## src/rtl/keypad_pkg.sv

```systemverilog
// Shared types and helpers for the 4x4 keypad scanner.
// Scan images are indexed row*N_COLS + col, so a single low bit's index is the key code.
package keypad_pkg;

  localparam int unsigned N_ROWS = 4;
  localparam int unsigned N_COLS = 4;
  localparam int unsigned N_KEYS = N_ROWS * N_COLS;

  typedef enum logic [1:0] {
    StIdle,
    StDebounce,
    StPressed,
    StRelease
  } state_e;

  typedef enum logic [1:0] {
    ResNone,
    ResSingle,
    ResMulti
  } scan_res_e;

  // Rows are active-low: count low bits to tell no key / one key / ghosting chord.
  function automatic scan_res_e classify_scan(input logic [N_KEYS-1:0] image);
    int unsigned lows;
    lows = 0;
    for (int i = 0; i < N_KEYS; i++) begin
      if (!image[i]) lows++;
    end
    if (lows == 0) return ResNone;
    if (lows == 1) return ResSingle;
    return ResMulti;
  endfunction

  // Index of the (last) low bit; only meaningful for a ResSingle image.
  function automatic logic [3:0] scan_code(input logic [N_KEYS-1:0] image);
    logic [3:0] code;
    code = '0;
    for (int i = 0; i < N_KEYS; i++) begin
      if (!image[i]) code = 4'(i);
    end
    return code;
  endfunction

endpackage

```

## src/rtl/keypad_col_scan.sv

```systemverilog
// Column driver: dwells SCAN_DIV cycles per column, strobes the last dwell cycle
// for row sampling and flags the end of a full 4-column scan.
module keypad_col_scan #(
  parameter int unsigned SCAN_DIV = 25000
) (
  input  logic       clock,
  input  logic       reset,
  output logic [1:0] col_idx,
  output logic [3:0] col_out,
  output logic       sample_strobe,
  output logic       scan_end
);

  localparam int unsigned DwellW = $clog2(SCAN_DIV + 1);

  logic [DwellW-1:0] dwell_q;
  logic [1:0]        col_q;

  assign sample_strobe = (dwell_q == DwellW'(SCAN_DIV - 1));
  assign scan_end      = sample_strobe && (col_q == 2'd3);
  assign col_idx       = col_q;
  assign col_out       = ~(4'b0001 << col_q);

  // Dwell counter wraps on the sample cycle and steps the column (3 wraps to 0).
  always_ff @(posedge clock) begin
    if (reset) begin
      dwell_q <= '0;
      col_q   <= '0;
    end else if (sample_strobe) begin
      dwell_q <= '0;
      col_q   <= col_q + 2'd1;
    end else begin
      dwell_q <= dwell_q + DwellW'(1);
    end
  end

endmodule

```

## src/rtl/keypad_scanner.sv

```systemverilog
// 4x4 matrix keypad scanner with per-scan debounce of press and release.
// Optional auto-repeat while held: define KEYPAD_AUTO_REPEAT_EN.
module keypad_scanner
  import keypad_pkg::*;
#(
  parameter int unsigned SCAN_DIV       = 25000,
  parameter int unsigned DEBOUNCE_SCANS = 20,
  parameter int unsigned REPEAT_SCANS   = 250
) (
  input  logic       clock,
  input  logic       reset,
  input  logic [3:0] row_in,
  output logic [3:0] col_out,
  output logic [3:0] key_code,
  output logic       key_valid,
  output logic       key_held
);

  if (SCAN_DIV < 4 || DEBOUNCE_SCANS < 1 || REPEAT_SCANS < 1) begin : g_param_check
    $error("keypad_scanner: parameter out of range");
  end

  localparam int unsigned CntW = $clog2(DEBOUNCE_SCANS + 1);
  localparam logic [CntW-1:0] CntMax = CntW'(DEBOUNCE_SCANS);

  logic [1:0]        col_idx;
  logic              sample_strobe;
  logic              scan_end;
  logic [3:0]        row_meta_q;
  logic [3:0]        row_sync_q;
  logic [N_KEYS-1:0] image_q;
  logic [N_KEYS-1:0] img_now;
  scan_res_e         scan_res;
  logic [3:0]        scan_key;
  state_e            state_q;
  logic [CntW-1:0]   cnt_q;
  logic [CntW-1:0]   cnt_inc;
  logic [3:0]        cand_q;

  keypad_col_scan #(
    .SCAN_DIV(SCAN_DIV)
  ) u_col_scan (
    .clock        (clock),
    .reset        (reset),
    .col_idx      (col_idx),
    .col_out      (col_out),
    .sample_strobe(sample_strobe),
    .scan_end     (scan_end)
  );

  // Two-flop synchronizer; idles high so a reset looks like "no key".
  always_ff @(posedge clock) begin
    if (reset) begin
      row_meta_q <= 4'hF;
      row_sync_q <= 4'hF;
    end else begin
      row_meta_q <= row_in;
      row_sync_q <= row_meta_q;
    end
  end

  // Current column's rows merged into the image so scan end sees column 3 too.
  always_comb begin
    img_now = image_q;
    for (int r = 0; r < N_ROWS; r++) begin
      img_now[r * N_COLS + int'(col_idx)] = row_sync_q[r];
    end
  end

  // Accumulate one column of the scan image per sample strobe.
  always_ff @(posedge clock) begin
    if (reset) begin
      image_q <= '1;
    end else if (sample_strobe) begin
      image_q <= img_now;
    end
  end

  assign scan_res = classify_scan(img_now);
  assign scan_key = scan_code(img_now);
  assign cnt_inc  = (cnt_q < CntMax) ? cnt_q + CntW'(1) : cnt_q;

`ifdef KEYPAD_AUTO_REPEAT_EN
  localparam int unsigned RptW = $clog2(REPEAT_SCANS + 1);
  logic [RptW-1:0] rpt_q;
  logic [RptW-1:0] rpt_inc;
  assign rpt_inc = rpt_q + RptW'(1);
`endif

  // Debounce FSM, stepped once per completed scan; outputs are registered.
  always_ff @(posedge clock) begin
    if (reset) begin
      state_q   <= StIdle;
      cnt_q     <= '0;
      cand_q    <= '0;
      key_code  <= '0;
      key_valid <= 1'b0;
      key_held  <= 1'b0;
`ifdef KEYPAD_AUTO_REPEAT_EN
      rpt_q     <= '0;
`endif
    end else begin
      key_valid <= 1'b0;
      if (scan_end) begin
        unique case (state_q)
          StIdle: begin
            if (scan_res == ResSingle) begin
              cand_q <= scan_key;
              if (DEBOUNCE_SCANS <= 1) begin
                state_q   <= StPressed;
                key_code  <= scan_key;
                key_valid <= 1'b1;
                key_held  <= 1'b1;
                cnt_q     <= '0;
`ifdef KEYPAD_AUTO_REPEAT_EN
                rpt_q     <= '0;
`endif
              end else begin
                state_q <= StDebounce;
                cnt_q   <= CntW'(1);
              end
            end
          end
          StDebounce: begin
            if (scan_res == ResSingle && scan_key == cand_q) begin
              if (cnt_inc >= CntMax) begin
                state_q   <= StPressed;
                key_code  <= cand_q;
                key_valid <= 1'b1;
                key_held  <= 1'b1;
                cnt_q     <= '0;
`ifdef KEYPAD_AUTO_REPEAT_EN
                rpt_q     <= '0;
`endif
              end else begin
                cnt_q <= cnt_inc;
              end
            end else begin
              state_q <= StIdle;
              cnt_q   <= '0;
            end
          end
          StPressed: begin
            if (scan_res == ResNone) begin
              if (DEBOUNCE_SCANS <= 1) begin
                state_q  <= StIdle;
                key_held <= 1'b0;
                cnt_q    <= '0;
              end else begin
                state_q <= StRelease;
                cnt_q   <= CntW'(1);
              end
            end else begin
`ifdef KEYPAD_AUTO_REPEAT_EN
              if (32'(rpt_inc) >= REPEAT_SCANS) begin
                rpt_q     <= '0;
                key_valid <= 1'b1;
              end else begin
                rpt_q <= rpt_inc;
              end
`endif
            end
          end
          StRelease: begin
            if (scan_res == ResNone) begin
              if (cnt_inc >= CntMax) begin
                state_q  <= StIdle;
                key_held <= 1'b0;
                cnt_q    <= '0;
              end else begin
                cnt_q <= cnt_inc;
              end
            end else begin
              // Bounce during release: still the same press, no new key_valid.
              state_q <= StPressed;
              cnt_q   <= '0;
`ifdef KEYPAD_AUTO_REPEAT_EN
              rpt_q   <= '0;
`endif
            end
          end
          default: begin
            state_q <= StIdle;
            cnt_q   <= '0;
          end
        endcase
      end
    end
  end

endmodule

```

## config.mk

```make
export PLATFORM = asap7
export DESIGN_NAME = keypad_scanner
export DESIGN_NICKNAME = d
export VERILOG_FILES = /design/src/rtl/keypad_pkg.sv /design/src/rtl/keypad_col_scan.sv /design/src/rtl/keypad_scanner.sv
export SDC_FILE = /design/constraint.sdc
export NUM_CORES = 1
export LEC_CHECK = 0
export BUFFER_PORTS_ARGS = -buffer_cell BUFx2_ASAP7_75t_R
export CORE_ASPECT_RATIO = 0.6
export CORE_UTILIZATION = 63
export CORNER = TC
export DETAILED_ROUTE_END_ITERATION = 6
export PLACE_DENSITY = 0.83
export SETUP_SLACK_MARGIN = 40.0
export SLEW_MARGIN = 30
export SYNTH_ARGS = -nofsm -noshare
export SYNTH_HDL_FRONTEND = slang
export SYNTH_SLANG_ARGS = --single-unit
```

## constraint.sdc

```tcl
# times in ps, capacitances in fF
create_clock -name clock -period 1397 [get_ports clock]
set_input_delay 69.85 -clock clock [delete_from_list [all_inputs] [get_ports clock]]
set_output_delay 69.85 -clock clock [all_outputs]
set_load 5 [all_outputs]
```

## asap7_excerpts/config.mk

```make
# Excerpt of asap7/config.mk
# The design's config.mk overrides what is set with ?=.
export DONT_USE_CELLS          = *x1p*_ASAP7* *xp*_ASAP7*
export DONT_USE_CELLS          += SDF* ICG*
export IO_PLACER_H             ?= M4
export IO_PLACER_V             ?= M5
export MIN_ROUTING_LAYER       ?= M2
export MIN_CLK_ROUTING_LAYER   ?= M4
export MAX_ROUTING_LAYER       ?= M7
```

## asap7_excerpts/tech.lef

```lef
# Excerpt of asap7/lef/asap7_tech_1x_201209.lef
LAYER M1
  TYPE ROUTING ;
  DIRECTION VERTICAL ;
  PITCH 0.036 ;
  WIDTH 0.018 ;
END M1
LAYER M2
  TYPE ROUTING ;
  DIRECTION HORIZONTAL ;
  WIDTH 0.018 ;
  PITCH 0.045 0.036 ;
END M2
LAYER M3
  TYPE ROUTING ;
  DIRECTION VERTICAL ;
  PITCH 0.036 ;
  WIDTH 0.018 ;
END M3
LAYER M4
  TYPE ROUTING ;
  DIRECTION HORIZONTAL ;
  PITCH 0.048 ;
  WIDTH 0.024 ;
END M4
LAYER M5
  TYPE ROUTING ;
  DIRECTION VERTICAL ;
  PITCH 0.048 ;
  WIDTH 0.024 ;
END M5
LAYER M6
  TYPE ROUTING ;
  DIRECTION HORIZONTAL ;
  PITCH 0.064 ;
  WIDTH 0.032 ;
END M6
LAYER M7
  TYPE ROUTING ;
  DIRECTION VERTICAL ;
  PITCH 0.064 ;
  WIDTH 0.032 ;
  TYPE ROUTING ;
  DIRECTION VERTICAL ;
END M7
# Excerpt of asap7/lef/asap7sc7p5t_28_R_1x_220121a.lef
SITE asap7sc7p5t
  CLASS CORE ;
  SIZE 0.054 BY 0.270 ;
END asap7sc7p5t
```

## asap7_excerpts/setRC.tcl

```tcl
# Excerpt of asap7/setRC.tcl
# kohm/um and fF/um, for estimates until the routed wires are extracted.
set_layer_rc -layer M2 -resistance 4.62311E-02 -capacitance 1.84542E-01
set_layer_rc -layer M3 -resistance 3.63251E-02 -capacitance 1.53955E-01
set_layer_rc -layer M4 -resistance 2.03083E-02 -capacitance 1.89434E-01
set_layer_rc -layer M5 -resistance 1.93005E-02 -capacitance 1.71593E-01
set_layer_rc -layer M6 -resistance 1.18619E-02 -capacitance 1.76146E-01
set_layer_rc -layer M7 -resistance 1.25311E-02 -capacitance 1.47030E-01
set_wire_rc -signal -resistance 3.23151E-02 -capacitance 1.73323E-01
set_wire_rc -clock -resistance 5.13971E-02 -capacitance 1.44549E-01
```

## asap7_excerpts/cells.lib

```liberty
/* Excerpt of the cell library that the flow read, with its values unchanged. Cells: for some kinds
   of gate, the type with the most total area after synthesis of the first run. It also covers part
   of the worst setup path after layout of the first run. Delay tables are given for some arcs of
   that path. All files have the units and conditions of the first. Other cells, attributes and
   tables are omitted. */
/* asap7/lib/NLDM/asap7sc7p5t_AO_RVT_TT_nldm_211120.lib.gz */
library (asap7sc7p5t_AO_RVT_TT_nldm_211120) {
  delay_model : table_lookup;
  capacitive_load_unit (1,ff);
  leakage_power_unit : "1pW";
  time_unit : "1ps";
  voltage_unit : "1V";
  nom_temperature : 25;
  nom_voltage : 0.7;
  operating_conditions (PVT_0P7V_25C) {
    process : 1;
    temperature : 25;
    voltage : 0.7;
  }
  lu_table_template (delay_template_7x7_x1) {
    variable_1 : input_net_transition;
    variable_2 : total_output_net_capacitance;
  }
  cell (AO21x1_ASAP7_75t_R) {
    area : 0.08748;
    leakage_power () {
      value : 121.333;
    }
    pin (Y) {
      direction : output;
      function : "(A1 * A2) + (B)";
    }
    pin (A1) {
      direction : input;
      capacitance : 0.556025;
      rise_capacitance : 0.556025;
      fall_capacitance : 0.547479;
    }
    pin (A2) {
      direction : input;
      capacitance : 0.57002;
      rise_capacitance : 0.57002;
      fall_capacitance : 0.56961;
    }
    pin (B) {
      direction : input;
      capacitance : 0.570737;
      rise_capacitance : 0.56451;
      fall_capacitance : 0.570737;
    }
  }
  cell (AOI211x1_ASAP7_75t_R) {
    area : 0.17496;
    pin (Y) {
      direction : output;
      function : "(!A1 * !B * !C) + (!A2 * !B * !C)";
      timing () {
        related_pin : "A2";
        timing_sense : negative_unate;
        timing_type : combinational;
        cell_rise (delay_template_7x7_x1) {
          index_1 ("5, 10, 20, 40, 80, 160, 320");
          index_2 ("0.72, 1.44, 2.88, 5.76, 11.52, 23.04, 46.08");
          values ( \
            "13.2677, 17.5297, 25.923, 42.5993, 75.8704, 142.375, 275.38", \
            "14.4455, 18.7541, 27.1934, 43.895, 77.1908, 143.707, 276.725", \
            "16.4811, 20.8567, 29.3555, 46.1201, 79.4515, 145.955, 278.967", \
            "19.1619, 24.1677, 33.2664, 50.1145, 83.4904, 150.033, 282.976", \
            "22.8174, 28.764, 39.1324, 57.5489, 91.172, 157.531, 290.833", \
            "27.2067, 34.8141, 47.5876, 68.7963, 106.012, 173.239, 306.543", \
            "31.5892, 41.7852, 58.3029, 84.727, 128.055, 203.38, 338.349" \
          );
        }
      }
    }
    pin (A1) {
      direction : input;
      capacitance : 0.821352;
      rise_capacitance : 0.813361;
      fall_capacitance : 0.821352;
    }
    pin (A2) {
      direction : input;
      capacitance : 0.905058;
      rise_capacitance : 0.889274;
      fall_capacitance : 0.905058;
    }
    pin (B) {
      direction : input;
      capacitance : 0.880672;
      rise_capacitance : 0.866963;
      fall_capacitance : 0.880672;
    }
    pin (C) {
      direction : input;
      capacitance : 0.96419;
      rise_capacitance : 0.96419;
      fall_capacitance : 0.96351;
    }
  }
}
/* asap7/lib/NLDM/asap7sc7p5t_INVBUF_RVT_TT_nldm_220122.lib.gz */
library (asap7sc7p5t_INVBUF_RVT_TT_nldm_211120) {
  lu_table_template (delay_template_7x7_x1) {
    variable_1 : input_net_transition;
    variable_2 : total_output_net_capacitance;
  }
  cell (BUFx3_ASAP7_75t_R) {
    area : 0.08748;
    pin (Y) {
      direction : output;
      function : "A";
      timing () {
        related_pin : "A";
        timing_sense : positive_unate;
        timing_type : combinational;
        cell_rise (delay_template_7x7_x1) {
          index_1 ("5, 10, 20, 40, 80, 160, 320");
          index_2 ("1.44, 2.88, 5.76, 11.52, 23.04, 46.08, 92.16");
          values ( \
            "15.3359, 17.743, 21.9643, 29.8402, 45.2127, 75.7325, 136.685", \
            "17.108, 19.5031, 23.7218, 31.6066, 46.9681, 77.5072, 138.462", \
            "20.3993, 22.7706, 26.961, 34.7612, 50.1283, 80.6707, 141.619", \
            "25.6271, 28.069, 32.3295, 40.228, 55.5787, 85.9752, 146.954", \
            "32.6833, 35.2581, 39.5581, 47.4627, 62.842, 93.3083, 154.336", \
            "41.9449, 44.8229, 49.3642, 57.2867, 72.6131, 103.187, 164.469", \
            "53.6869, 56.99, 62.0785, 70.2437, 85.4655, 115.86, 176.886" \
          );
        }
      }
    }
    pin (A) {
      direction : input;
      capacitance : 0.62959;
      rise_capacitance : 0.62959;
      fall_capacitance : 0.629566;
    }
  }
}
/* asap7/lib/NLDM/asap7sc7p5t_SEQ_RVT_TT_nldm_220123.lib */
library (asap7sc7p5t_SEQ_RVT_TT_nldm_220123) {
  cell (DFFHQNx1_ASAP7_75t_R) {
    area : 0.2916;
    leakage_power () {
      value : 229.737;
    }
    pin (QN) {
      direction : output;
      function : "IQN";
    }
    pin (CLK) {
      direction : input;
      capacitance : 0.474736;
      rise_capacitance : 0.474467;
      fall_capacitance : 0.474736;
    }
    pin (D) {
      direction : input;
      capacitance : 0.558822;
      rise_capacitance : 0.558822;
      fall_capacitance : 0.555706;
    }
    ff (IQN,IQNN) {
      clocked_on : "CLK";
      next_state : "!D";
    }
  }
}
/* asap7/lib/NLDM/asap7sc7p5t_SIMPLE_RVT_TT_nldm_211120.lib.gz */
library (asap7sc7p5t_SIMPLE_RVT_TT_nldm_211120) {
  cell (AND3x1_ASAP7_75t_R) {
    area : 0.08748;
    leakage_power () {
      value : 100.76;
    }
    pin (Y) {
      direction : output;
      function : "(A * B * C)";
    }
    pin (A) {
      direction : input;
      capacitance : 0.589755;
      rise_capacitance : 0.589102;
      fall_capacitance : 0.589755;
    }
    pin (B) {
      direction : input;
      capacitance : 0.553015;
      rise_capacitance : 0.553015;
      fall_capacitance : 0.541101;
    }
    pin (C) {
      direction : input;
      capacitance : 0.55229;
      rise_capacitance : 0.55229;
      fall_capacitance : 0.539277;
    }
  }
  cell (NAND2x1_ASAP7_75t_R) {
    area : 0.08748;
    leakage_power () {
      value : 91.2355;
    }
    pin (Y) {
      direction : output;
      function : "(!A) + (!B)";
    }
    pin (A) {
      direction : input;
      capacitance : 0.990183;
      rise_capacitance : 0.990183;
      fall_capacitance : 0.953971;
    }
    pin (B) {
      direction : input;
      capacitance : 0.990331;
      rise_capacitance : 0.988843;
      fall_capacitance : 0.990331;
    }
  }
  cell (OR3x1_ASAP7_75t_R) {
    area : 0.08748;
    leakage_power () {
      value : 98.7865;
    }
    pin (Y) {
      direction : output;
      function : "(A) + (B) + (C)";
    }
    pin (A) {
      direction : input;
      capacitance : 0.591509;
      rise_capacitance : 0.591509;
      fall_capacitance : 0.589412;
    }
    pin (B) {
      direction : input;
      capacitance : 0.553062;
      rise_capacitance : 0.541743;
      fall_capacitance : 0.553062;
    }
    pin (C) {
      direction : input;
      capacitance : 0.553348;
      rise_capacitance : 0.540973;
      fall_capacitance : 0.553348;
    }
  }
}
```

* Use of the excerpt's cells after synthesis of the first run
** Cells by type
- DFFHQNx1 :: number 58, area 16.913 um2
- NAND2x1 :: number 61, area 5.336 um2
- AO21x1 :: number 59, area 5.161 um2
- AND3x1 :: number 37, area 3.237 um2
- OR3x1 :: number 37, area 3.237 um2
- AOI211x1 :: number 5, area 0.875 um2
- other types (39) :: number 283, area 30.472 um2
- total :: number 540, area 65.231 um2

* Worst setup path after layout of the first run, arc by arc
Loads are pin plus wire capacitance. Wire resistance can move a delay away from a plain table lookup.
** Start of the path
- Kind :: flip-flop to flip-flop
- Clock arrival at the launching flip-flop :: 62.2 ps
** Arc by arc
- DFFHQNx1 :: pins CLK->QN, transitions rise->fall, wire delay to the input 0.0 ps, input slew 22.7 ps, load 9.30 fF, arc delay 89.3 ps
- BUFx3 :: pins A->Y, transitions fall->fall, wire delay to the input 1.0 ps, input slew 80.0 ps, load 20.39 fF, arc delay 57.2 ps
- NOR2x2 :: pins B->Y, transitions fall->rise, wire delay to the input 3.7 ps, input slew 57.8 ps, load 6.28 fF, arc delay 32.9 ps
- INVx1 :: pins A->Y, transitions rise->fall, wire delay to the input 0.3 ps, input slew 42.3 ps, load 4.65 fF, arc delay 31.4 ps
- AO21x1 :: pins A2->Y, transitions fall->fall, wire delay to the input 0.3 ps, input slew 41.2 ps, load 2.95 fF, arc delay 37.1 ps
- FAx1 :: pins A->CON, transitions fall->rise, wire delay to the input 0.2 ps, input slew 25.5 ps, load 3.75 fF, arc delay 49.3 ps
- FAx1 :: pins CON->SN, transitions rise->fall, wire delay to the input 0.0 ps, input slew 84.9 ps, load 0.75 fF, arc delay 24.5 ps
- INVx1 :: pins A->Y, transitions fall->rise, wire delay to the input 0.1 ps, input slew 30.4 ps, load 5.51 fF, arc delay 35.1 ps
- FAx1 :: pins CI->CON, transitions rise->fall, wire delay to the input 0.3 ps, input slew 54.7 ps, load 2.87 fF, arc delay 42.4 ps
- FAx1 :: pins CON->SN, transitions fall->rise, wire delay to the input 0.0 ps, input slew 54.3 ps, load 0.75 fF, arc delay 24.4 ps
- BUFx3 :: pins A->Y, transitions rise->rise, wire delay to the input 0.1 ps, input slew 40.5 ps, load 5.76 fF, arc delay 32.1 ps
- XNOR2x2 :: pins A->Y, transitions rise->fall, wire delay to the input 0.7 ps, input slew 22.3 ps, load 2.70 fF, arc delay 42.1 ps
- (+5 left out)
- AO21x1 :: pins A2->Y, transitions rise->rise, wire delay to the input 0.1 ps, input slew 14.9 ps, load 2.51 fF, arc delay 27.4 ps
- AOI21x1 :: pins B->Y, transitions rise->fall, wire delay to the input 0.3 ps, input slew 27.7 ps, load 2.05 fF, arc delay 16.8 ps
- OR3x2 :: pins C->Y, transitions fall->fall, wire delay to the input 0.2 ps, input slew 23.9 ps, load 4.64 fF, arc delay 46.9 ps
- AO221x1 :: pins A1->Y, transitions fall->fall, wire delay to the input 0.1 ps, input slew 28.2 ps, load 0.70 fF, arc delay 33.5 ps
- AO22x1 :: pins B1->Y, transitions fall->fall, wire delay to the input 0.1 ps, input slew 12.1 ps, load 1.98 fF, arc delay 32.1 ps
- OA31x2 :: pins A3->Y, transitions fall->fall, wire delay to the input 0.2 ps, input slew 20.0 ps, load 2.13 fF, arc delay 29.3 ps
- AND4x2 :: pins D->Y, transitions fall->fall, wire delay to the input 0.4 ps, input slew 16.2 ps, load 2.40 fF, arc delay 24.4 ps
- OR3x1 :: pins C->Y, transitions fall->fall, wire delay to the input 0.2 ps, input slew 12.7 ps, load 4.28 fF, arc delay 43.9 ps
- OR5x1 :: pins B->Y, transitions fall->fall, wire delay to the input 0.6 ps, input slew 37.2 ps, load 2.73 fF, arc delay 58.1 ps
- AOI211x1 :: pins A2->Y, transitions fall->rise, wire delay to the input 0.2 ps, input slew 31.5 ps, load 1.36 fF, arc delay 22.2 ps
- OA21x2 :: pins A2->Y, transitions rise->rise, wire delay to the input 0.1 ps, input slew 35.5 ps, load 4.51 fF, arc delay 36.5 ps
- AND2x4 :: pins B->Y, transitions rise->rise, wire delay to the input 0.2 ps, input slew 29.1 ps, load 0.61 fF, arc delay 22.8 ps
** End of the path
- Data arrival time :: 1159.5 ps
- Data required time :: 1448.2 ps
- Path slack :: 288.7 ps

==> impl_metrics.toml, run 1 <==
[cts]
clock-sinks = 58
cts_tree = "built"
clockBufferDepth = 2
numCtsBuffers = 9
worstSkewPairLatency_ps = 63
cts_hold_buf = 0
cts_max_level = 3
post-cts-setup-buffer-count = 0
cts_resized = 0
path_clk_slew_ps = 25
root_buffer = "BUFx4"

[synthesis]
ys.flop_type = "DFFHQNx1"
async_reset_ff_share_pct = 0
synth_cell_types = 45
synth_comb_area_leader = "simple AND/OR/NAND/NOR gates"
synthAdderAreaFrac_pct = 1.34
syn_area_um2 = 65.2
syn_nets = 549
synthSimpleGateAreaFrac_pct = 32.9
synth_compound_area_share_pct = 26.5
seq_area_frac_synth_pct = 25.9
avgSynthCellArea_um2 = 0.121
ys.warnings.count = 1
ys_seq_elements = 58
synthCells = 540
synth_xor_area_share_pct = 6.93

[place]
hpwl_um = 926
port_buffers = 15
gp_congestion = 0.574
dpl_cell_area_um2 = 66.3

[routing]
detailedRoute.firstIterationViolations = 180
wl_per_cell_um = 1.99
wl_m2_um = 499
dr.pass1.iters = 4
vias = 4829
viasPerCell = 7.96
ant_nets = 0
routed_wl_um = 1210
drc = 0
wl_m4_um = 143
m3WireLength_um = 552

[sta]
worstMarginPinSlew_ps = 212
slew_viol_final = 0
rsz0062_at_grt = "no"
fmax_mhz = 902
slew_headroom_pct = 33.8
fin_crit_ps = 1108
finalHoldViolCount = 0
tns_ps = 0
holdWs_ps = 25.9
finalSetupViolCount = 0
period_share_pct = 79.3
fin_skew_ps = 4.74

[hold_path]
hold_class = "input pin to flip-flop"

[layout]
drive_above_1_share_pct = 29.8
final_core_util_pct = 69.4
fillers = 503
final_area_um2 = 68.5
final_cell_mix = "61 x NAND2x1, 59 x AO21x1, 58 x DFFHQNx1, 43 x INVx1"
nets = 555
areaGrowthSynthToFinish_pct = 5.07
final_common_cell = "NAND2x1"
n_antenna_cell = 0

[status]
run_status = "finished clean"

[pwr]
powerDensity_nw_per_um2 = 1530
leakagePower_nw = 69.3
ir_drop_uv = 725
total_power_uw = 105

[flow_run]
cap_violations = 0

[die]
core_um2 = 98.8
die_w_um = 15.1
fp.dieH_um = 9.88
initial_core_util_pct = 66.0
ioPinCount = 16
die_area_um2 = 150
rows = 28

[setup_path]
end_kind = "flip-flop"
crit_fanout = 22
crit_type = "flip-flop to flip-flop"
crit_path_top_delay_cell = "DFFHQNx1"
max_stage_delay_ps = 89
cpMostUsedCell = "FAx1"
cp.required_ps = 1448
start_kind = "flip-flop"
crit_arrival_ps = 1160

[global_route]
grt_max_degree = 27
grt_pass1_vias = 4292
grt_use_total_pct = 9.97
grt_overflow = 0
grt_pass1_wl_um = 1980
-- cells by family (layout without fill, tap and decap cells) --
family | Yosys count | after routing
buffers and inverters | 71 | 82
and+or+nand+nor | 229 | 229
DFF | 58 | 58
adders and majority gates | 5 | 5
AOI/OAI and AO/OA | 149 | 149
xor gates and xnor gates | 28 | 28
-- worst max-delay path, delay by kind of cell, from the launching register on --
kind | cells | cell delay [ps]
buf+inv | 6 | 224
flops | 1 | 89
xor+xnor | 2 | 76
compound gates | 9 | 259
fa+ha+maj | 3 | 210
simple gates | 6 | 229
-- per-layer routing --
layer | vias to the layer above | track usage [%] | part of all wire [%]
M2 | 2602 | 25.7 | 41
M5 | 2 | 1.54 | 1.1
M1 | 1896 | - | -
M6 | 0 | 0 | 0
M4 | 28 | 3.17 | 12
M7 | - | 0 | 0
M3 | 301 | 18.0 | 46
-- worst paths after layout --
check,from,to,slack [ps],cells past startpoint
worst min register to register,row_meta_q[0]$_SDFF_PP1_,row_sync_q[0]$_SDFF_PP1_,43,1
worst max register to register,u_col_scan.col_idx[1]$_SDFFE_PP0P_,cnt_q[4]$_SDFFE_PP0P_,289,26
worst min-delay path,row_in[3],row_meta_q[3]$_SDFF_PP1_,26,2
worst max-delay path,u_col_scan.col_idx[1]$_SDFFE_PP0P_,cnt_q[4]$_SDFFE_PP0P_,289,26
-- metrics by stage --
step | instances | setup WS, ps
after CTS | 607 | 303
after floorplan | 540 | 358
after global placement | 588 | 224
after detailed placement | 591 | 307
final | 607 | 289
after global routing | 607 | 258
-- cell type report --
type	instances	area [µm²]	area share, %
clock buffers	11	1.56	2.28
clock inverters	5	0.700	1.02
well taps	56	1.63	2.38
repair buffers	21	1.57	2.30
flip-flops and latches	58	16.9	24.7
multi-input cells	411	44.2	64.4
inverters	45	2.00	2.91
-- sequential cells by signal, summed over array words and instances, names as in the netlist --
register	cells
image_q	16
row_sync_q	4
u_col_scan.dwell_q	15
key_valid	1
state_q	2
cnt_q	5
key_code	4
key_held	1
u_col_scan.col_idx	2
row_meta_q	4
cand_q	4
-- Yosys cell counts, drive strengths merged, types with 4 or more instances --
master / n / share of area, %
OR4: 6 / 0.94
OA211: 16 / 2.9
AND2: 32 / 4.6
AND3: 38 / 5.1
AND4: 8 / 1.3
AOI211: 5 / 1.3
XNOR2: 21 / 5.2
NOR3: 5 / 1.2
XOR2: 7 / 1.7
OA21: 15 / 2.3
AOI21: 11 / 2.0
BUF: 26 / 3.3
AO21: 60 / 8.1
NAND3: 4 / 0.98
AO221: 5 / 1.1
DFFHQN: 58 / 26
NAND2: 62 / 8.4
OR5: 5 / 0.89
OAI21: 17 / 3.0
OR3: 38 / 5.1
AO32: 4 / 0.72
INV: 45 / 3.1
NOR2: 13 / 1.8
OR2: 16 / 2.1
AO211: 6 / 2.1
-- where the power goes --
group / internal (mW) / switching, mW / leakage (nW) / total [mW]
Sequential: 0.0493 / 0.000633 / 12.6 / 0.0499
Clock: 0.0237 / 0.0217 / 2.70 / 0.0454
Combinational: 0.00445 / 0.00538 / 53.9 / 0.00988
Power figures use the tool's default switching activity.
==> run 2, diff against run 1 <==
clock period = 1100 ps   (was 1397 ps; I/O delays follow)
==> run 2 against run 1 <==
Net effect: global-route usage rose by 0.13 points; via count rose by 0.54%; sequential power rose by 27%; count of clock-buffer cells in the layout rose by 4; setup slack got worse by 210 ps; die area did not move; clock power rose by 44%; non-clock buffer count rose by 2; flip-flop and latch count did not move; largest power group is now clock.
==> impl_metrics.toml, run 2 (same netlist as run 1, synthesis figures left out) <==
[place]
hpwl_um = 914
gp_congestion = 0.569
preCtsSetupSlack_ps = 58.9
port_buffers = 15

[sta]
slew_viol_final = 0
worstMarginPinSlew_ps = 184
layout_setup_ws_ps = 78.0
finalHoldViolCount = 0
rsz0062_at_grt = "no"
finalSetupViolCount = 0
fin_crit_ps = 1022
fmax_mhz = 978
fin_skew_ps = 4.53
period_share_pct = 92.9
tns_ps = 0
slew_headroom_pct = 42.4

[pwr]
p_sw_share_pct = 22.7
p_int_uw = 110
leakagePower_nw = 70.7
seqPwrFrac_pct = 44.8
clkPwrFrac_pct = 46.2
powerDensity_nw_per_um2 = 2050
total_power_uw = 142
combPwrFrac_pct = 9.1
ir_drop_uv = 705
p_sw_uw = 32.2

[layout]
largest_reg_flops = 16
final_common_cell = "NAND2x1"
top_regs = "image_q: 16 flops, u_col_scan.dwell_q: 15 flops, cnt_q: 5 flops"
areaGrowthSynthToFinish_pct = 5.88
drive_above_1_share_pct = 30.2
final_cell_mix = "61 x NAND2x1, 59 x AO21x1, 57 x DFFHQNx1, 43 x INVx1"
nets = 557
n_antenna_cell = 0
regMostFlops = "image_q"
fillers = 524

[routing]
drc = 0
detailedRoute.firstIterationViolations = 223
routed_wl_um = 1230
viasPerCell = 7.97
wl_per_cell_um = 2.03
wl_m4_um = 151
dr.pass1.iters = 4
wl_m2_um = 507
ant_nets = 0
vias = 4855
top_layer = "M5"
m3WireLength_um = 560

[die]
rows = 28
initial_core_util_pct = 66.0
die_area_um2 = 150
die_w_um = 15.1
ioPinCount = 16
fp.dieH_um = 9.88
core_um2 = 98.8

[cts]
cts_max_level = 3
clockBufferDepth = 2
path_clk_slew_ps = 21
clock-sinks = 58
worstSkewPairLatency_ps = 63
numCtsBuffers = 9
root_buffer = "BUFx4"
cts_tree = "built"

[global_route]
grt_pass1_vias = 4203
grt_pass1_wl_um = 1990
grt_max_degree = 27
grt_use_total_pct = 10.1
grt_overflow = 0

[setup_path]
r2r_slack_ps = 78
worst_r2r_startpoint = "row_sync_q[0]$_SDFF_PP1_"
reg2reg_to = "cnt_q[4]$_SDFFE_PP0P_"
r2r_cells = 26
cp.required_ps = 1150
crit_fanout = 10
start_kind = "flip-flop"
crit_arrival_ps = 1072
end_kind = "flip-flop"
crit_type = "flip-flop to flip-flop"

[hold_path]
hold_path_end = "row_meta_q[2]$_SDFF_PP1_"
worstHoldStart = "row_in[2]"
holdPathStages = 2
hold_class = "input pin to flip-flop"

[flow_run]
cap_violations = 0

[status]
run_status = "finished clean"
-- run 2: cell count changes in the layout (fill, tap and decap cells not counted) --
cell	change
DFFHQNx1	-1
BUFx3	+2
BUFx2	-2
INVx6	-2
CKINVDCx5p33	-1
BUFx4f	+2
DFFHQNx2	+1
INVx3	-1
BUFx24	+1
BUFx6f	+3
-- run 2: stage by stage --
stage,std cells,utilization (%),hold slack [ps],instance area (µm²)
3_5_place_dp,590,67.1,46.0,66.3
6_report,609,69.9,12.6,69.1
3_3_place_gp,590,67.1,46.0,66.3
5_1_grt,609,69.9,8.14,69.1
2_1_floorplan,540,-,45.7,65.2
4_1_cts,606,69.5,12.0,68.7
-- run 2: layout make-up --
class / count / area, µm² / area share (%)
multi-input cells: 411 / 44.2 / 63.9
flip-flops and latches: 58 / 16.9 / 24.5
clock buffers: 15 / 2.30 / 3.34
inverters: 45 / 2.00 / 2.89
repair buffers: 23 / 1.97 / 2.85
well taps: 56 / 1.63 / 2.36
clock inverters: 1 / 0.0729 / 0.106
-- run 2: worst max-delay path by stage --
stage                                       start                     to  slack (ps)  depth (start not counted)
3_5_place_dp   u_col_scan.col_idx[1]$_SDFFE_PP0P_  cnt_q[4]$_SDFFE_PP0P_          59                         25
4_1_cts        u_col_scan.col_idx[1]$_SDFFE_PP0P_  cnt_q[4]$_SDFFE_PP0P_          53                         25
3_3_place_gp   u_col_scan.col_idx[1]$_SDFFE_PP0P_  cnt_q[4]$_SDFFE_PP0P_          87                         25
6_report                 row_sync_q[0]$_SDFF_PP1_  cnt_q[4]$_SDFFE_PP0P_          78                         26
5_1_grt                  row_sync_q[0]$_SDFF_PP1_  cnt_q[4]$_SDFFE_PP0P_          42                         27
2_1_floorplan  u_col_scan.col_idx[1]$_SDFFE_PP0P_  cnt_q[4]$_SDFFE_PP0P_          61                         29
-- run 2: worst max-delay path, cell delays in order (launching register included) --
cell	delay [ps]
DFFHQNx1	69
INVx1	48
AO21x1	32
XNOR2x2	36
AND2x2	19
AO21x1	25
FAx1	72
INVx1	35
FAx1	66
BUFx3	32
XNOR2x2	43
FAx1	49
BUFx3	26
BUFx3	27
AND3x1	25
OA21x2	28
OR4x1	45
AO21x1	27
NAND2x1	14
XNOR2x2	44
OR3x1	35
AND4x2	25
OR3x1	43
OR5x1	57
AOI211x1	23
OA21x2	36
AND2x4	22
-- run 2: what timing repair did --
| action | in CTS | in global routing |
|---|---|---|
| setup buffers | 0 | 1 |
| gates resized for setup | 0 | 1 |
| setup endpoints to repair | 0 | 15 |
| hold buffers | 0 | 0 |
-- run 2: power groups by stage --
stage	registers, mW	clock network (mW)	logic, mW
after floorplan	0.0657	0	0.0114
after global placement	0.0659	0	0.0121
after detailed placement	0.0660	0	0.0123
after CTS	0.0635	0.0655	0.0123
after global routing	0.0635	0.0672	0.0133
final	0.0635	0.0654	0.0129
-- run 2: layer usage --
metal	track usage, %	vias to the layer above
M1	-	1900
M2	26.2	2609
M3	18.2	327
M4	3.06	19
M5	1.66	0
M6	0	0
M7	0	-
==> run 3, diff against run 2 <==
CORE_UTILIZATION = 45   (was 63)
PLACE_DENSITY = default   (was 0.83)
SYNTH_HIERARCHICAL = 1   (was default)
SYNTH_MINIMUM_KEEP_SIZE = 0   (was default)
==> run 3 against run 2 <==
Net effect: die area rose by 24%; area after synthesis fell by 8.0%; non-clock buffer count fell by 3; fmax rose by 1.7%; final cell count fell by 6.2%; flip-flop and latch count did not move; combinational power fell by 24%; clock skew fell by 0.69 ps; cell area fell by 7.7%; sequential share of layout area rose by 2.0 points; utilization fell by 20 points; largest cell class unchanged.
==> impl_metrics.toml, run 3 <==
[cts]
post-cts-setup-buffer-count = 0
clock-sinks = 58
path_clk_slew_ps = 21
cts_hold_buf = 0
cts_tree = "built"
numCtsBuffers = 9
cts_max_level = 3
cts_resized = 0
clockBufferDepth = 2
root_buffer = "BUFx4"
worstSkewPairLatency_ps = 62

[layout]
drive_above_1_share_pct = 33.5
final_core_util_pct = 49.7
regMostFlops = "image_q"
largest_reg_flops = 16
final_common_cell = "DFFHQNx1"
layout.cells.non_filler = 571
n_antenna_cell = 0
final_cell_mix = "58 x DFFHQNx1, 47 x INVx1, 45 x NAND2x1, 40 x AO21x1, 39 x AND3x1"
nets = 512
areaGrowthSynthToFinish_pct = 6.30
top_regs = "image_q: 16 flops, u_col_scan/dwell_q: 15 flops, cnt_q: 5 flops"

[synthesis]
synthTopCellsByArea = "DFFHQNx1 28%, NAND2x1 6.6%, AO21x1 5.8%"
synth_cell_types = 43
seq_area_frac_synth_pct = 28.2
synthCells = 496
ys.warnings.count = 33
syn_nets = 506
synth_top_area_share_pct = 28.2
syn_area_um2 = 60.0
ys_seq_elements = 58
async_reset_ff_share_pct = 0
yosysMostFrequentCell = "DFFHQNx1"
ys.flop_type = "DFFHQNx1"
avgSynthCellArea_um2 = 0.121
yosys.area.top_type = "DFFHQNx1"
yosys-top-cells-count = "58 x DFFHQNx1, 47 x INVx1, 45 x NAND2x1, 40 x AO21x1, 39 x AND3x1"

[pwr]
ir_drop_uv = 1230
powerDensity_nw_per_um2 = 2260
leakagePower_nw = 66.0

[sta]
finalSetupViolCount = 0
worstMarginPinSlew_ps = 165
rsz0062_at_grt = "no"
fin_crit_ps = 1005
period_share_pct = 91.4
finalHoldViolCount = 0
fmax_mhz = 995
slew_viol_final = 0
fin_skew_ps = 3.84
tns_ps = 0
slew_headroom_pct = 48.5
layout_setup_ws_ps = 94.8

[setup_path]
crit_path_top_delay_cell = "DFFHQNx1"
start_kind = "flip-flop"
crit_type = "flip-flop to flip-flop"
cp.required_ps = 1149
cp_top_family = "simple AND/OR/NAND/NOR gates"
max_stage_delay_ps = 73
crit_fanout = 16
path_buf_inv = 5
end_kind = "flip-flop"
crit_arrival_ps = 1054

[flow_run]
cap_violations = 0

[die]
core_um2 = 128
die_w_um = 16.9
initial_core_util_pct = 46.7
die_area_um2 = 185
ioPinCount = 16
rows = 32
fp.dieH_um = 10.9

[place]
port_buffers = 15
placed_cells = 553
gp_congestion = 0.565
preCtsSetupSlack_ps = 41.8
hpwl_um = 823

[routing]
vias = 4240
dr.pass1.iters = 4
viasPerCell = 7.43
detailedRoute.firstIterationViolations = 68
routed_wl_um = 1090
wl_per_cell_um = 1.91
drc = 0
ant_nets = 0

[hold_path]
hold_class = "input pin to flip-flop"

[global_route]
grt_max_degree = 24
grt_use_total_pct = 7.26
grt_pass1_vias = 3727
grt_pass1_wl_um = 1760
grt_overflow = 0

[status]
run_status = "finished clean"
==> run 3: changes by cell type in the layout (fill, tap and decap cells not counted), moves of 7 or more <==
cell     change
AND2x2       +7
NOR2x1      +12
OR3x1       -24
AO21x1      -19
NAND2x1     -16
XOR2x2       +7
==> run 3: per-stage QoR <==
| stage | hold slack [ps] | cell area [µm²] | total power, mW |
|---|---|---|---|
| after floorplan | 45.7 | 60.0 | 0.0747 |
| after global placement | 45.8 | 61.0 | 0.0754 |
| final | 13.6 | 63.8 | 0.144 |
| after detailed placement | 46.0 | 61.0 | 0.0754 |
| after global routing | 9.28 | 63.8 | 0.148 |
| after CTS | 12.1 | 63.6 | 0.145 |
==> run 3: worst reg2reg max path: cells and delay by family (launching register included) <==
| family | cells | stage delay, ps |
|---|---|---|
| AND/OR/NAND/NOR | 11 | 346 |
| buffers and inverters | 5 | 201 |
| adder cells (fa/ha/maj) | 3 | 196 |
| AO/OA/AOI/OAI | 4 | 99 |
| XOR/XNOR | 2 | 77 |
| flip-flops | 1 | 73 |
==> run 3: cells by family (layout without fill, tap and decap cells) <==
group | Yosys count | in the layout | synth area share, %
AND/OR/NAND/NOR | 205 | 205 | 31.2
XOR/XNOR | 29 | 29 | 7.80
AO/OA/AOI/OAI | 123 | 123 | 23.5
buffers and inverters | 75 | 86 | 7.49
adder cells (fa/ha/maj) | 6 | 6 | 1.80
flip-flops | 58 | 58 | 28.2
==> run 3: final timing paths <==
| kind | end | cells past startpoint | slack [ps] | from |
|---|---|---|---|---|
| worst max-delay path | cand_q[1]$_SDFFE_PP0P_ | 25 | 95 | u_col_scan/col_idx[1]$_SDFFE_PP0P_ |
| worst min-delay path | row_meta_q[0]$_SDFF_PP1_ | 2 | 14 | row_in[0] |
| worst max register to register | cand_q[1]$_SDFFE_PP0P_ | 25 | 95 | u_col_scan/col_idx[1]$_SDFFE_PP0P_ |
| worst min register to register | row_sync_q[3]$_SDFF_PP1_ | 1 | 46 | row_meta_q[3]$_SDFF_PP1_ |
==> run 3: metal layers <==
layer / track usage (%) / routed length, µm / up-vias
M5: 0.998 / 8 / 0
M6: 0 / 0 / 0
M4: 2.35 / 92 / 11
M3: 11.9 / 452 / 211
M7: 0 / 0 / -
M2: 20.5 / 537 / 2311
M1: - / - / 1707
==> run 3: area by class of cell <==
type	instances	area (µm²)
multi-input combinational	363	38.6
fill	645	64.5
inverter	50	2.27
timing repair buffer	20	1.53
clock buffer	16	2.60
sequential	58	16.9
tap	64	1.87
==> run 3: where the power goes <==
| part | switching [mW] | internal, mW |
|---|---|---|
| registers | 0.000916 | 0.0626 |
| clock network | 0.0245 | 0.0466 |
| logic | 0.00504 | 0.00466 |
| total | 0.0305 | 0.114 |
